**config.mk**
```make
export PLATFORM = asap7
export DESIGN_NAME = fetch_unit
export DESIGN_NICKNAME = d
export VERILOG_FILES = /design/src/rtl/rv32_fetch_pkg.sv /design/src/rtl/fetch_fifo.sv /design/src/rtl/fetch_unit.sv
export SDC_FILE = /design/constraint.sdc
export NUM_CORES = 1
export LEC_CHECK = 0
export BUFFER_PORTS_ARGS = -buffer_cell BUFx2_ASAP7_75t_R
export CAP_MARGIN = 20
export CELL_PAD_IN_SITES_DETAIL_PLACEMENT = 0
export CELL_PAD_IN_SITES_GLOBAL_PLACEMENT = 1
export CORE_UTILIZATION = 53
export CORNER = TC
export DETAILED_ROUTE_END_ITERATION = 10
export PLACE_DENSITY = 0.93
export RECOVER_POWER = 25
export SLEW_MARGIN = 40
export SYNTH_ARGS = -nofsm -noshare
export SYNTH_HDL_FRONTEND = slang
export SYNTH_HIERARCHICAL = 1
export SYNTH_MINIMUM_KEEP_SIZE = 0
export SYNTH_SLANG_ARGS = --single-unit
```
**constraint.sdc**
```tcl
# times in ps, capacitances in fF
create_clock -name clk -period 1290 [get_ports clk]
set_input_delay 258 -clock clk [delete_from_list [all_inputs] [get_ports clk]]
set_output_delay 258 -clock clk [all_outputs]
set_load 1 [all_outputs]
```
**src/rtl/rv32_fetch_pkg.sv**
```systemverilog
// Shared types and constants for the RV32I instruction-fetch stage.
package rv32_fetch_pkg;

  localparam logic [31:0] RESET_PC_DEFAULT = 32'h0100_0000;
  localparam logic [31:0] INST_NOP         = 32'h0000_0013;

  typedef enum logic {
    RUN    = 1'b0,
    HALTED = 1'b1
  } fetch_state_e;

  typedef struct packed {
    logic [31:0] pc;
    logic [31:0] inst;
  } fetch_entry_t;

endpackage

```
**src/rtl/fetch_fifo.sv**
```systemverilog
// Synchronous FIFO with flush and occupancy count; head reads as zero when empty.
module fetch_fifo #(
  parameter type         T     = logic [31:0],
  parameter int unsigned DEPTH = 4,
  localparam int unsigned AW   = (DEPTH > 1) ? $clog2(DEPTH) : 1,
  localparam int unsigned CW   = $clog2(DEPTH) + 1
) (
  input  logic          clk,
  input  logic          rst_n,
  input  logic          flush,
  input  logic          push,
  input  T              wr_data,
  input  logic          pop,
  output T              rd_data,
  output logic [CW-1:0] count
);

  T              mem_q [DEPTH];
  logic [AW-1:0] wr_ptr_q, wr_ptr_d;
  logic [AW-1:0] rd_ptr_q, rd_ptr_d;
  logic [CW-1:0] count_q, count_d;
  logic          do_push, do_pop;

  always_comb begin
    do_push  = push && (count_q != CW'(DEPTH));
    do_pop   = pop && (count_q != '0);
    wr_ptr_d = wr_ptr_q;
    rd_ptr_d = rd_ptr_q;
    count_d  = count_q;
    if (flush) begin
      wr_ptr_d = '0;
      rd_ptr_d = '0;
      count_d  = '0;
    end else begin
      if (do_push) wr_ptr_d = wr_ptr_q + AW'(1);
      if (do_pop)  rd_ptr_d = rd_ptr_q + AW'(1);
      count_d = count_q + CW'(do_push) - CW'(do_pop);
    end
  end

  always_ff @(posedge clk or negedge rst_n) begin
    if (!rst_n) begin
      wr_ptr_q <= '0;
      rd_ptr_q <= '0;
      count_q  <= '0;
    end else begin
      wr_ptr_q <= wr_ptr_d;
      rd_ptr_q <= rd_ptr_d;
      count_q  <= count_d;
    end
  end

  always_ff @(posedge clk) begin
    if (do_push && !flush) mem_q[wr_ptr_q] <= wr_data;
  end

  assign rd_data = (count_q != '0) ? mem_q[rd_ptr_q] : '0;
  assign count   = count_q;

endmodule

```
**src/rtl/fetch_unit.sv**
```systemverilog
// RV32I fetch stage: owns the PC, issues credit-limited imem requests and
// buffers in-order responses for the decoder; handles redirect and halt.
module fetch_unit
  import rv32_fetch_pkg::*;
#(
  parameter logic [31:0] RESET_PC = RESET_PC_DEFAULT,
  parameter int unsigned DEPTH    = 4
) (
  input  logic        clk,
  input  logic        rst,
  output logic        imem_req_valid,
  output logic [31:0] imem_req_addr,
  input  logic        imem_req_ready,
  input  logic        imem_rsp_valid,
  input  logic [31:0] imem_rsp_data,
  input  logic        redirect_valid,
  input  logic [31:0] redirect_pc,
  input  logic        halt,
  output logic        inst_valid,
  output logic [31:0] inst,
  output logic [31:0] inst_pc,
  input  logic        inst_ready,
  output logic        halted
);

  localparam int unsigned CW      = $clog2(DEPTH) + 1;
  localparam logic [CW:0] CREDITS = (CW+1)'(DEPTH);

  fetch_state_e  state_q, state_d;
  logic          active_q, active_d;
  logic [31:0]   pc_q, pc_d;
  logic [CW-1:0] discard_q, discard_d;

  logic [CW-1:0] tag_count, iq_count;
  logic [31:0]   tag_head;
  fetch_entry_t  iq_head, iq_wr;
  logic          running, pop, req_fire, rsp_fire;
  logic          halt_fire, redir_fire, iq_push, iq_flush;
  logic [CW:0]   in_flight;

  always_comb begin
    active_d   = 1'b1;
    running    = active_q && (state_q == RUN);
    inst_valid = running && (iq_count != '0);
    pop        = inst_valid && inst_ready;
    halt_fire  = running && halt && pop;
    redir_fire = running && redirect_valid && !halt_fire;

    // A response only moves an entry from tag queue to instruction queue, so
    // the sum is the true in-flight count; a same-cycle pop frees one credit.
    in_flight      = {1'b0, tag_count} + {1'b0, iq_count} - (CW+1)'(pop);
    imem_req_valid = running && !redirect_valid && (in_flight < CREDITS);
    req_fire       = imem_req_valid && imem_req_ready;
    rsp_fire       = imem_rsp_valid && (tag_count != '0);

    iq_flush = halt_fire || redir_fire;
    iq_push  = running && rsp_fire && (discard_q == '0);
    iq_wr    = '{pc: tag_head, inst: imem_rsp_data};

    state_d = halt_fire ? HALTED : state_q;

    pc_d = pc_q;
    if (redir_fire)    pc_d = redirect_pc & 32'hFFFF_FFFC;
    else if (req_fire) pc_d = pc_q + 32'd4;

    discard_d = discard_q;
    if (rsp_fire && (discard_q != '0)) discard_d = discard_q - CW'(1);
    // Everything still outstanding after this cycle's response belongs to the old path.
    if (redir_fire) discard_d = tag_count - CW'(rsp_fire);
  end

  always_ff @(posedge clk or negedge rst) begin
    if (!rst) begin
      state_q   <= RUN;
      active_q  <= 1'b0;
      pc_q      <= RESET_PC;
      discard_q <= '0;
    end else begin
      state_q   <= state_d;
      active_q  <= active_d;
      pc_q      <= pc_d;
      discard_q <= discard_d;
    end
  end

  fetch_fifo #(
    .T     (logic [31:0]),
    .DEPTH (DEPTH)
  ) u_tag_q (
    .clk     (clk),
    .rst_n   (rst),
    .flush   (1'b0),
    .push    (req_fire),
    .wr_data (pc_q),
    .pop     (rsp_fire),
    .rd_data (tag_head),
    .count   (tag_count)
  );

  fetch_fifo #(
    .T     (fetch_entry_t),
    .DEPTH (DEPTH)
  ) u_inst_q (
    .clk     (clk),
    .rst_n   (rst),
    .flush   (iq_flush),
    .push    (iq_push),
    .wr_data (iq_wr),
    .pop     (pop),
    .rd_data (iq_head),
    .count   (iq_count)
  );

  assign imem_req_addr = pc_q;
  assign inst          = iq_head.inst;
  assign inst_pc       = iq_head.pc;
  assign halted        = (state_q == HALTED);

endmodule

```
---- Yosys cells after proc, flatten, opt, wreduce, memory -nomap -nowiden ----
Memory sizes are Yosys's and may differ from the RTL's.
Index checks and enable logic that the tools add are counted.
storage, ports and cells
  register bits after elaboration ......... 51
  bits in writable memories ............... 384
  output and inout bits ................... 99
  memories kept ........................... 2
memory list
  name            depth  width  rd ports  clocked after Yosys merged registers in  wr ports  line              RTL
  u_inst_q.mem_q  4      64     1         0                                        1         fetch_fifo.sv:18  T mem_q [DEPTH];
  u_tag_q.mem_q   4      32     1         0                                        1         fetch_fifo.sv:18
cells by class
  add/subtract/negate cells ............... 13
  $lt $le $gt $ge ......................... 1
  eq/ne operators ......................... 2
  muxes and demuxes ....................... 15
  bitwise logic cells ..................... 1
  reduce and logical (&&, ||, !) cells .... 31
operators by type and width
  operator                 count
  $mux W32                 3
  $mux W64                 1
  $add A32 B3 Y32 const B  1
  $logic_and A1 B1 Y1      19
  $mux W3                  3
  $reduce_bool A3 Y1       3
  $sub A3 B1 Y3            3
  $add A2 B1 Y2 const B    4
  $mux W2                  4
  $reduce_bool A2 Y1       4
  $add A3 B1 Y3            2
  $ne A3 B3 Y1 const B     2
  $add A3 B3 Y4            1
  $lt A4 B3 Y1 const B     1
  $mux W1                  4
  $sub A4 B1 Y4            1
  $logic_not A1 Y1         3
  $logic_not A3 Y1         1
  $sub A3 B1 Y3 const B    1
  $logic_or A1 B1 Y1       1
  $not A1 Y1               1

---- Logic depth before layout (Yosys ltp) ----
Gate-level depths: netlist of the first run.
  depth in word-level cells ............... 12
  gate-level depth with buffers ........... 14
  gate-level depth less buffers ........... 11

---- Modules after synthesis ----
Netlist of the first run, hierarchy kept.
by module, submodules not included
  module                  instances  cells each  area an instance (um^2)  seq. area each (um^2)
  fetch_fifo at u_inst_q  1          1550        195.387                  77.303
  fetch_fifo at u_tag_q   1          725         93.370                   39.978
  fetch_unit              1          314         42.792                   13.268

---- Worst setup path before layout of the first run ----
OpenSTA, ideal clock, no wires.
  path type ............................... input -> output
  from .................................... input inst_ready
  to ...................................... output imem_req_valid
  arrival time ............................ 396.1 ps
  data required time ...................... 1032.0 ps
  setup slack ............................. 635.9 ps
  stages .................................. 5
  cell sequence ........................... AND4x1 > BUFx2 > AOI21x1 > BUFx2 > NOR2x1
between the ends
  cells in the longest elaborated chain, start to end .. 4
ends and longest elaborated chain
  item                 line              RTL
  start, declared      fetch_unit.sv:22  input logic inst_ready,
  $logic_and A1 B1 Y1  fetch_unit.sv:45  pop = inst_valid && inst_ready;
  named net pop        fetch_unit.sv:37  logic running, pop, req_fire, rsp_fire;
  $sub A4 B1 Y4        fetch_unit.sv:51  in_flight = {1'b0, tag_count} + {1'b0, iq_count} - (CW+1)'(pop);
  $lt A4 B3 Y1         fetch_unit.sv:52  imem_req_valid = running && !redirect_valid && (in_flight < CREDITS);
  $logic_and A1 B1 Y1  fetch_unit.sv:52
  end, declared        fetch_unit.sv:11  output logic imem_req_valid,
The timed path passes the listed nets, and every way through them passes these cells.

---- Final worst setup path of the first run ----
  from .................................... register u_inst_q.rd_ptr_q[1]
  to ...................................... output inst_pc[13]
between the ends
  cells in the longest elaborated chain, start to end .. 2
ends and longest elaborated chain
  item                    line              RTL
  start, declared         fetch_fifo.sv:20  logic [AW-1:0] rd_ptr_q, rd_ptr_d;
  start signal, assigned  fetch_fifo.sv:48  rd_ptr_q <= rd_ptr_d;
  $mem_v2 Z4 W64          n/a
  $mux W64                fetch_fifo.sv:57  assign rd_data = (count_q != '0) ? mem_q[rd_ptr_q] : '0;
  end, declared           fetch_unit.sv:21  output logic [31:0] inst_pc,
No other way between the ends.

==> summary.md, run 1 <==
| Metric | Value |
|---|---|
| Status | `completed` |
| Via-to-Cell Ratio | `8.09` |
| Count of final setup violators | `0` |
| Iter 0 DRT Violations | `558` |
| Hold Buf Count CTS | `0` |
| Most common cell after layout, fill and taps aside | `DFFHQNx1` |
| PwrDens | `~2000 nW/um^2` |
| Die Wd | `about 27 microns` |
| Worst slew margin | `a little over a fifth` |
| Share of post-route cells with drive strength above 1 | `a little over a third` |
| Least-Margin Pin Slew | `about 250 ps` |
| Total GRT Usage | `11.2%` |
| PostCTS Resize Cnt | `0` |
| Crit Path Class | `flip-flop to output port` |
| Unrepaired setup endpoints after global routing | `no` |
| Pre-Repair DR Iteration Count | `4` |
| Yosys reg bits | `433` |
| Clk sinks | `roughly 430` |
| Post-DP HPWL | `around 4400 microns` |
| TritonCTS clock tree | `built` |
| DR WL/cell | `2.48 microns` |
| Fin crit share | `57.9%` |
| Total number of vias | `23.1k` |
| IO Pins | `170` |
| Synth Warn # | `34` |
| VDD IR max | `about 1.2 mV` |
| Postcts setup bufs | `0` |
| Mapped cell area | `332 sq um` |
| HP Class | `flip-flop to flip-flop` |
| Hold path startpoint | `u_inst_q/mem_q[0][38]$_DFFE_PP_` |
| Worst-case reg-to-reg path depth | `11` |
| RR Startpoint | `u_inst_q/count[1]$_DFF_PN0_` |
| Fin area | `approximately 350 sq um` |
| Max Freq | `between 1 and 1.5 GHz` |
| Worst Path Required | `between 1000 and 1500 ps` |
| Commonest cells after routing, fill and taps aside | `DFFHQNx1, INVx1, AO21x2` |
| CP arrival | `about 490 ps` |
| GRT overflow | `0` |
| Ys flop type | `DFFHQNx1` |
| Total Wirelength | `roughly 7100 microns` |
| Syn avg cell area | `roughly 0.13 sq um` |
| Initial Util | `53.5%` |
| H-tree depth reported by CTS | `1` |
| CP startpoint kind | `flip-flop` |
| R2R Setup Slk | `between 500 and 600 ps` |
| Row cnt | `92` |
| Register area share after synthesis | `39.4%` |
| Hold Crit Endpoint | `u_inst_q/mem_q[0][38]$_DFFE_PP_` |
| Final hold vios | `0` |
| Port bufs | `165` |
| Yosys cell types | `45` |
| Final setup skew | `11.1 ps` |
| Slew Viols, Final | `0` |
| Post-detailed-route count of antenna-violating nets | `0` |
| Antenna diode count | `0` |
| TritonCTS buffer count | `24` |
| DIE HEIGHT | `about 27 microns` |
| Skew-Pair Late Insertion Delay | `slightly below 100 ps` |
| Clock Tree Buf Depth | `3` |
| # DRC | `0` |
| TNS Setup | `0 ps` |
| Ys async rst share | `a little under an eighth` |
| Die area | `730 sq um` |
| Nets | `2732` |
| CTS root buf | `BUFx8` |
| Capturing point of the worst reg2reg path | `u_inst_q/mem_q[3][38]$_DFFE_PP_` |
| Largest net degree at the start of global routing | `approximately 120` |
| P&R area growth vs syn | `5.04%` |
| Number of global-route vias before repair | `21.1k` |
| Min Tclk post-route | `between 700 and 800 ps` |
| Routability Congestion | `0.540` |
| Pleak | `between 300 and 400 nW` |
| Fin util | `56.2%` |
| MaxCap Viol Count | `0` |
| CTS clk-pin slew, worst paths | `18 ps` |
| Worst Setup End Kind | `output port` |
| Fillers | `between 3k and 4k` |
| Hold path cells | `1` |
| Worst-path fanout max | `between 60 and 70` |
| Syn Inst Count | `approximately 2.6k` |
| Core area | `about 620 sq um` |
| First-pass GRT wire length | `10900 microns` |
| Placed Area | `roughly 340 sq um` |
-- synth_stat cells (3+ instances only) --
cell type / instances / area [sq um]
DFFHQNx1: 384 / 112
INVx1: 382 / 16.7
AO21x2: 258 / 26.3
OA211x2: 205 / 23.9
AND4x1: 198 / 20.2
NAND2x1: 198 / 17.3
BUFx2: 157 / 11.4
AO21x1: 137 / 12.0
OA21x2: 104 / 10.6
AOI21x1: 102 / 11.9
AND3x1: 90 / 7.87
NOR2x1: 50 / 4.37
DFFASRHQNx1: 49 / 18.6
BUFx6f: 41 / 5.98
AO31x2: 31 / 7.23
BUFx3: 26 / 2.27
OR4x1: 26 / 2.65
AND2x2: 24 / 2.10
OR3x1: 24 / 2.10
BUFx12f: 15 / 3.94
OR5x1: 11 / 1.28
OR2x2: 10 / 0.875
XNOR2x2: 9 / 1.44
NOR3x1: 8 / 1.28
BUFx4f: 5 / 0.583
AND5x1: 4 / 0.467
AO221x1: 3 / 0.437
AO32x1: 3 / 0.350
AOI221x1: 3 / 0.612
NAND3x2: 3 / 0.875
OAI21x1: 3 / 0.350
TIEHIx1: 3 / 0.131
XOR2x2: 3 / 0.481
-- state kept, by name (all words and copies together), names as in the netlist --
| name | cells |
|---|---|
| u_inst_q/count | 3 |
| u_tag_q/rd_ptr_q | 2 |
| u_inst_q/rd_ptr_q | 2 |
| u_tag_q/mem_q | 128 |
| u_tag_q/count | 3 |
| u_tag_q/wr_ptr_q | 2 |
| imem_req_addr | 30 |
| u_inst_q/mem_q | 256 |
| halted | 1 |
| active_q | 1 |
| discard_q | 3 |
| u_inst_q/wr_ptr_q | 2 |
-- critical path, cell delays in order (launching register included) --
cell and delay (ps):
DFFASRHQNx1 55, BUFx3 75, INVx3 104, OA211x2 82, OA21x2 27, BUFx2 20
-- metrics by stage --
| stage | hold slack, ps | std cells | worst slack (ps) | total power, mW |
|---|---|---|---|---|
| 6_report | 56.0 | 2860 | 543 | 0.693 |
| 5_1_grt | 56.1 | 2860 | 524 | 0.704 |
| 4_1_cts | 55.8 | 2854 | 548 | 0.694 |
| 3_5_place_dp | 55.9 | 2811 | 507 | 0.411 |
| 3_3_place_gp | 53.5 | 2779 | 509 | 0.411 |
| 2_1_floorplan | 52.3 | 2646 | 636 | 0.405 |
-- power breakdown --
part | internal [mW] | total [mW] | switching (mW)
Clock | 0.154 | 0.295 | 0.140
Sequential | 0.383 | 0.385 | 0.00154
Combinational | 0.00572 | 0.0129 | 0.00695
-- metal layers --
metal | wire length, microns | global-route usage [%] | up-vias
M2 | 2720 | 26.8 | 12600
M6 | 0 | 0 | 0
M1 | - | - | 8963
M7 | 0 | 0 | -
M5 | 103 | 1.18 | 0
M4 | 667 | 1.86 | 111
M3 | 3610 | 24.4 | 1430
-- worst max-delay path by stage --
| stage | start | end | slack, ps | cells after the start |
|---|---|---|---|---|
| finish | u_inst_q/rd_ptr_q[1]$_DFFE_PN0P_ | inst_pc[13] | 543 | 5 |
| global route | u_inst_q/rd_ptr_q[1]$_DFFE_PN0P_ | inst_pc[13] | 524 | 5 |
| CTS | u_inst_q/rd_ptr_q[1]$_DFFE_PN0P_ | inst_pc[13] | 548 | 5 |
| detailed placement | redirect_valid | u_inst_q/mem_q[3][30]$_DFFE_PP_ | 507 | 9 |
| global placement | redirect_valid | u_inst_q/mem_q[3][36]$_DFFE_PP_ | 509 | 9 |
| floorplan | inst_ready | imem_req_valid | 636 | 5 |
-- final cells by class --
type	instances	area (sq um)	area share [%]
timing repair buffer	231	23.3	6.69
inverter	385	17.0	4.88
sequential	433	131	37.5
tie	61	2.67	0.766
tap	184	5.37	1.54
multi-input combinational	1523	159	45.8
clock inverter	5	0.437	0.126
clock buffer	38	9.49	2.73
-- cell families after synthesis --
group,share of synthesized area (%)
flops,39.4
compound gates,28.7
buf+inv,12.4
fa+ha+maj,0.123
other cells,0.0528
xor+xnor,0.580
simple gates,18.7
Power figures use the tool's default switching activity.
==> run 2, diff against run 1 <==
--- a/config.mk
+++ b/config.mk
@@ -9,10 +9,10 @@
 export CAP_MARGIN = 20
 export CELL_PAD_IN_SITES_DETAIL_PLACEMENT = 0
 export CELL_PAD_IN_SITES_GLOBAL_PLACEMENT = 1
-export CORE_UTILIZATION = 53
+export CORE_UTILIZATION = 49
 export CORNER = TC
 export DETAILED_ROUTE_END_ITERATION = 10
-export PLACE_DENSITY = 0.93
+export PLACE_DENSITY = 0.87
 export RECOVER_POWER = 25
 export SLEW_MARGIN = 40
 export SYNTH_ARGS = -nofsm -noshare
==> constraint.sdc (replaced) <==
# times in ps, capacitances in fF
create_clock -name clk -period 730 [get_ports clk]
set_input_delay 146 -clock clk [delete_from_list [all_inputs] [get_ports clk]]
set_output_delay 146 -clock clk [all_outputs]
set_load 1 [all_outputs]
==> summary.md, run 2 (same netlist as run 1, synthesis figures left out) <==
| Metric | Value |
|---|---|
| Fin util | `51.6% (-4.6 points)` |
| DR WL/cell | `2.49 microns (+0.53%)` |
| GRT overflow | `0 (unchanged)` |
| HP Class | `flip-flop to flip-flop` |
| Crit Path Class | `flip-flop to flip-flop` |
| Largest net degree at the start of global routing | `125 (+6.8%)` |
| Commonest cells after routing, fill and taps aside | `DFFHQNx1, INVx1, AO21x2` |
| Worst Setup End Kind | `flip-flop` |
| Total number of vias | `23.3k (+0.58%)` |
| Postcts setup bufs | `0 (unchanged)` |
| End of the critical path | `u_inst_q/mem_q[3][29]$_DFFE_PP_` |
| Count of final setup violators | `0 (unchanged)` |
| H-tree depth reported by CTS | `1 (unchanged)` |
| PwrDens | `3530 nW/um^2 (+77%)` |
| Clock Tree Buf Depth | `3 (unchanged)` |
| Worst slack, placed | `138 ps (-369 ps)` |
| Worst slew margin | `34.2% (+13 points)` |
| Pre-Repair DR Iteration Count | `4 (unchanged)` |
| Final hold vios | `0 (unchanged)` |
| MaxCap Viol Count | `0 (unchanged)` |
| CTS root buf | `BUFx8` |
| R2R Setup Slk | `78 ps (-505 ps)` |
| CP Launch Point | `u_inst_q/count[1]$_DFF_PN0_` |
| Total Wirelength | `7250 microns (+2.3%)` |
| Number of global-route vias before repair | `21.1k (+0.095%)` |
| Die area | `785 sq um (+7.5%)` |
| First-pass GRT wire length | `11200 microns (+2.2%)` |
| Capturing point of the worst reg2reg path | `u_inst_q/mem_q[3][29]$_DFFE_PP_` |
| Worst-case reg-to-reg path depth | `11 (unchanged)` |
| Final worst-path setup slack | `78.3 ps (-465 ps)` |
| Initial Util | `49.2% (-4.3 points)` |
| Post-detailed-route count of antenna-violating nets | `0 (unchanged)` |
| VDD IR max | `2.43 mV (+95%)` |
| Final setup skew | `10.1 ps (-1.05 ps)` |
| Routability Congestion | `0.550 (+1.8%)` |
| Total power | `1.22 mW (+77%)` |
| TritonCTS clock tree | `built` |
| Fin crit share | `between 80% and 90%` |
| Nets | `2724 (-0.29%)` |
| Hold Buf Count CTS | `0 (unchanged)` |
| TNS Setup | `0 ps (unchanged)` |
| # DRC | `0 (unchanged)` |
| Placed Area | `336 sq um (-0.44%)` |
| Worst-path fanout max | `61 (-6.2%)` |
| Status | `completed` |
| TritonCTS buffer count | `24 (unchanged)` |
| Total GRT Usage | `10.7% (-0.56 points)` |
| CP arrival | `738 ps (+249 ps)` |
| Final cell count without fillers | `2909 (+1.7%)` |
| Post-DP HPWL | `4370 microns (-1.3%)` |
| Least-Margin Pin Slew | `210 ps (-42.5 ps)` |
| IO Pins | `170 (unchanged)` |
| Clk sinks | `433 (unchanged)` |
| Fillers | `3338 (+9.8%)` |
| Worst Path Required | `816 ps (-216 ps)` |
| Placed cells | `2860 (+1.7%)` |
| PostCTS Resize Cnt | `0 (unchanged)` |
| Fin area | `347 sq um (-0.31%)` |
| Min Tclk post-route | `about 650 ps` |
| Max reg flops | `256 (unchanged)` |
| Pleak | `366 nW (-2.7%)` |
| DIE HEIGHT | `28.0 microns (+3.7%)` |
| Top reg by flops | `u_inst_q/mem_q` |
| Most common cell after layout, fill and taps aside | `DFFHQNx1` |
| Slew Viols, Final | `0 (unchanged)` |
| Unrepaired setup endpoints after global routing | `no` |
| Iter 0 DRT Violations | `590 (+5.7%)` |
| CTS clk-pin slew, worst paths | `17 ps (about the same)` |
| Row cnt | `96 (+4.3%)` |
| Via-to-Cell Ratio | `8.00 (-1.1%)` |
| Share of post-route cells with drive strength above 1 | `34.7% (-0.16 points)` |
| RR Startpoint | `u_inst_q/count[1]$_DFF_PN0_` |
| Antenna diode count | `0 (unchanged)` |
| Port bufs | `165 (unchanged)` |
| Max Freq | `between 1.5 and 2 GHz` |
| Core area | `673 sq um (+8.6%)` |
| CP startpoint kind | `flip-flop` |
| P&R area growth vs syn | `4.71%` |
| Skew-Pair Late Insertion Delay | `97 ps (about the same)` |
| Die Wd | `28.0 microns (+3.7%)` |
| Final Hold Slack | `55.2 ps (-0.815 ps)` |
| Hold path cells | `1 (unchanged)` |
-- run 2: cell types whose count changed in the layout (fill, tap and decap cells not counted), sizes merged --
cell	change
INV	+1
BUF	-10
CKINVDC	+1
-- run 2: layout make-up --
class | count | area (sq um) | share of cell area, %
multi-input cells | 1523 | 160 | 46.0
flip-flops and latches | 433 | 131 | 37.6
repair buffers | 223 | 20.1 | 5.80
inverters | 385 | 17.0 | 4.88
clock buffers | 36 | 9.29 | 2.68
well taps | 241 | 7.03 | 2.02
tie cells | 61 | 2.67 | 0.769
clock inverters | 7 | 0.846 | 0.244
-- run 2: worst min-delay path by stage --
stage	to	from	slack (ps)
2_1_floorplan	u_inst_q/mem_q[0][38]$_DFFE_PP_	u_inst_q/mem_q[0][38]$_DFFE_PP_	52
6_report	u_inst_q/mem_q[2][38]$_DFFE_PP_	u_inst_q/mem_q[2][38]$_DFFE_PP_	55
3_3_place_gp	u_inst_q/mem_q[0][38]$_DFFE_PP_	u_inst_q/mem_q[0][38]$_DFFE_PP_	54
3_5_place_dp	u_inst_q/mem_q[0][38]$_DFFE_PP_	u_inst_q/mem_q[0][38]$_DFFE_PP_	55
5_1_grt	imem_req_addr[11]$_DFFE_PN0P_	rst	54
4_1_cts	u_inst_q/mem_q[0][38]$_DFFE_PP_	u_inst_q/mem_q[0][38]$_DFFE_PP_	55
-- run 2: worst max-delay path: stages, from the launching register on --
cell	delay, ps
DFFASRHQNx1	89
INVx1	53
OR3x1	31
AND4x1	61
AO21x1	46
INVx1	33
OA211x2	73
BUFx6f	48
BUFx24	40
BUFx24	39
AND4x1	42
AO21x2	25
-- run 2: metal layers --
layer,wire [microns],global-route usage [%],vias up
M2,2770,25.2,12800
M7,0,0,-
M6,0,0,0
M5,118,1.26,2
M3,3690,23.1,1404
M1,-,-,8946
M4,674,2.10,114
-- run 2: report_power, final --
part	internal [mW]	switching, mW
clock	0.269	0.251
combinational	0.0103	0.0124
sequential	0.678	0.00252
==> run 3, diff against run 2 <==
--- a/config.mk
+++ b/config.mk
@@ -7,13 +7,14 @@
 export LEC_CHECK = 0
 export BUFFER_PORTS_ARGS = -buffer_cell BUFx2_ASAP7_75t_R
 export CAP_MARGIN = 20
-export CELL_PAD_IN_SITES_DETAIL_PLACEMENT = 0
+export CELL_PAD_IN_SITES_DETAIL_PLACEMENT = 1
 export CELL_PAD_IN_SITES_GLOBAL_PLACEMENT = 1
 export CORE_UTILIZATION = 49
 export CORNER = TC
 export DETAILED_ROUTE_END_ITERATION = 10
 export PLACE_DENSITY = 0.87
 export RECOVER_POWER = 25
+export SKIP_LAST_GASP = 1
 export SLEW_MARGIN = 40
 export SYNTH_ARGS = -nofsm -noshare
 export SYNTH_HDL_FRONTEND = slang
==> summary.md, run 3 (same netlist as run 1, synthesis figures left out) <==
| Metric | Value |
|---|---|
| Fin crit share | `87.9% (-1.4 points)` |
| PwrDens | `3560 nW/um^2 (+1.1%)` |
| CP startpoint kind | `flip-flop` |
| M4 WL | `701 microns (+4.0%)` |
| RR Startpoint | `u_inst_q/count[1]$_DFF_PN0_` |
| Count of final setup violators | `0 (unchanged)` |
| Iter 0 DRT Violations | `744 (+26%)` |
| CTS root buf | `BUFx8` |
| Max Freq | `1.56 GHz (+1.6%)` |
| Slew Viols, Final | `0 (unchanged)` |
| Hold Buf Count CTS | `0 (unchanged)` |
| Number of global-route vias before repair | `22.9k (+8.6%)` |
| Total Wirelength | `7760 microns (+6.9%)` |
| MaxCap Viol Count | `0 (unchanged)` |
| Commonest cells after routing, fill and taps aside | `DFFHQNx1, INVx1, AO21x2` |
| Share of post-route cells with drive strength above 1 | `34.7% (unchanged)` |
| Max reg flops | `256 (unchanged)` |
| CP Launch Point | `u_inst_q/count[1]$_DFF_PN0_` |
| Fillers | `4491 (+35%)` |
| TNS Setup | `0 ps (unchanged)` |
| Largest net degree at the start of global routing | `125 (unchanged)` |
| Worst Path Required | `817 ps (about the same)` |
| Die area | `785 sq um (unchanged)` |
| Via-to-Cell Ratio | `8.10 (+1.2%)` |
| IO Pins | `170 (unchanged)` |
| GRT overflow | `0 (unchanged)` |
| Die Wd | `28.0 microns (unchanged)` |
| Crit-path slowest cell | `DFFASRHQNx1` |
| Routability Congestion | `0.550 (unchanged)` |
| Post-DP HPWL | `4800 microns (+9.9%)` |
| Min Tclk post-route | `642 ps (-10.1 ps)` |
| HP Class | `flip-flop to flip-flop` |
| Pre-Repair DR Iteration Count | `4 (unchanged)` |
| Least-Margin Pin Slew | `203 ps (-7.14 ps)` |
| Total number of vias | `23.6k (+1.2%)` |
| Core area | `673 sq um (unchanged)` |
| Status | `completed` |
| Largest stage delay on the critical path | `90 ps (about the same)` |
| Skew-Pair Late Insertion Delay | `97 ps (about the same)` |
| P&R area growth vs syn | `4.78% (about the same)` |
| DR WL/cell | `2.67 microns (+6.9%)` |
| Antenna diode count | `0 (unchanged)` |
| First-pass GRT wire length | `12000 microns (+7.1%)` |
| Total GRT Usage | `11.5% (+0.77 points)` |
| Nets | `2724 (unchanged)` |
| PostCTS Resize Cnt | `0 (unchanged)` |
| CTS clk-pin slew, worst paths | `17 ps (about the same)` |
| Worst slew margin | `36.5% (+2.2 points)` |
| TritonCTS clock tree | `built` |
| Row cnt | `96 (unchanged)` |
| Final setup skew | `9.05 ps (-1.04 ps)` |
| Fin util | `51.6% (about the same)` |
| Top reg by flops | `u_inst_q/mem_q` |
| Unrepaired setup endpoints after global routing | `no` |
| Final hold vios | `0 (unchanged)` |
| WL M2 | `2870 microns (+3.4%)` |
| Hold path startpoint | `u_inst_q/mem_q[0][38]$_DFFE_PP_` |
| Port bufs | `165 (unchanged)` |
| Clk sinks | `433 (unchanged)` |
| Crit Path Class | `flip-flop to flip-flop` |
| H-tree depth reported by CTS | `1 (unchanged)` |
| # DRC | `0 (unchanged)` |
| Pleak | `366 nW (+0.12%)` |
| Total power | `1.24 mW (+1.2%)` |
| M3 WL post-DR | `4060 microns (+10%)` |
| CP arrival | `729 ps (-9 ps)` |
| Clock Tree Buf Depth | `3 (unchanged)` |
| Worst-path fanout max | `61 (unchanged)` |
| TritonCTS buffer count | `24 (unchanged)` |
| Post-detailed-route count of antenna-violating nets | `0 (unchanged)` |
| DIE HEIGHT | `28.0 microns (unchanged)` |
| Most common cell after layout, fill and taps aside | `DFFHQNx1` |
| Postcts setup bufs | `0 (unchanged)` |
| Worst Setup End Kind | `flip-flop` |
| Initial Util | `49.2% (unchanged)` |
| VDD IR max | `2.14 mV (-12%)` |
| Crit path cell chain | `INVx1 > OR3x1 > AND4x1 > AO21x1 > INVx1 > OA211x2 > BUFx6f > BUFx24 > BUFx24 > AND4x1 > AO21x2` |
## run 3: changes by cell type in the layout (fill, tap and decap cells not counted), sizes merged
cell,previous run,this run
INV,391,393
BUF,259,257
## run 3: worst max-delay path, delay by kind of cell (launching register included)
family | cells | cell delay (ps)
flip-flops | 1 | 90
AND/OR/NAND/NOR | 3 | 128
buffers and inverters | 5 | 215
AO/OA/AOI/OAI | 3 | 145
## run 3: layer usage
layer  vias up  GRT usage, %  part of all wire, %
M1        8946             -                    -
M2       13200          25.9                   37
M3        1339          25.6                   52
M4         126          2.31                  9.0
M5           0          1.39                  1.7
M6           0             0                    0
M7           -             0                    0
## run 3: area by class of cell
cell class              count  area [sq um]  share of cell area, %
inverters                 385          17.0                   4.88
flip-flops and latches    433           131                   37.6
clock buffers              34          9.48                   2.73
well taps                 241          7.03                   2.02
tie cells                  61          2.67                  0.768
clock inverters             9         0.948                  0.273
multi-input cells        1523           160                   46.0
repair buffers            223          20.1                   5.78
## run 3: final timing paths
check | endpoint | slack [ps] | depth (start not counted)
setup / recovery | u_inst_q/mem_q[2][37]$_DFFE_PP_ | 88 | 11
hold / removal | u_inst_q/mem_q[0][38]$_DFFE_PP_ | 55 | 1
setup reg to reg | u_inst_q/mem_q[2][37]$_DFFE_PP_ | 88 | 11
hold reg to reg | u_inst_q/mem_q[0][38]$_DFFE_PP_ | 55 | 1
max in group asynchronous | imem_req_addr[24]$_DFFE_PN1P_ | 475 | 4
min in group asynchronous | imem_req_addr[3]$_DFFE_PN0P_ | 57 | 2
## run 3: power by group
| group | switching, mW | internal [mW] | leakage (nW) | total, mW |
|---|---|---|---|---|
| sequential | 0.00270 | 0.678 | 90.9 | 0.680 |
| combinational | 0.0128 | 0.0103 | 259 | 0.0233 |
| clock | 0.255 | 0.280 | 15.7 | 0.534 |
## run 3: metrics by stage
step | worst slack (ps) | cells | hold slack [ps] | instance area, sq um
floorplan | 232 | 2646 | 52.3 | 334
global placement | 156 | 2849 | 53.5 | 334
detailed placement | 134 | 2860 | 54.6 | 336
CTS | 141 | 2903 | 54.6 | 346
global route | 86.9 | 2909 | 55.3 | 347
finish | 88.4 | 2909 | 54.7 | 347
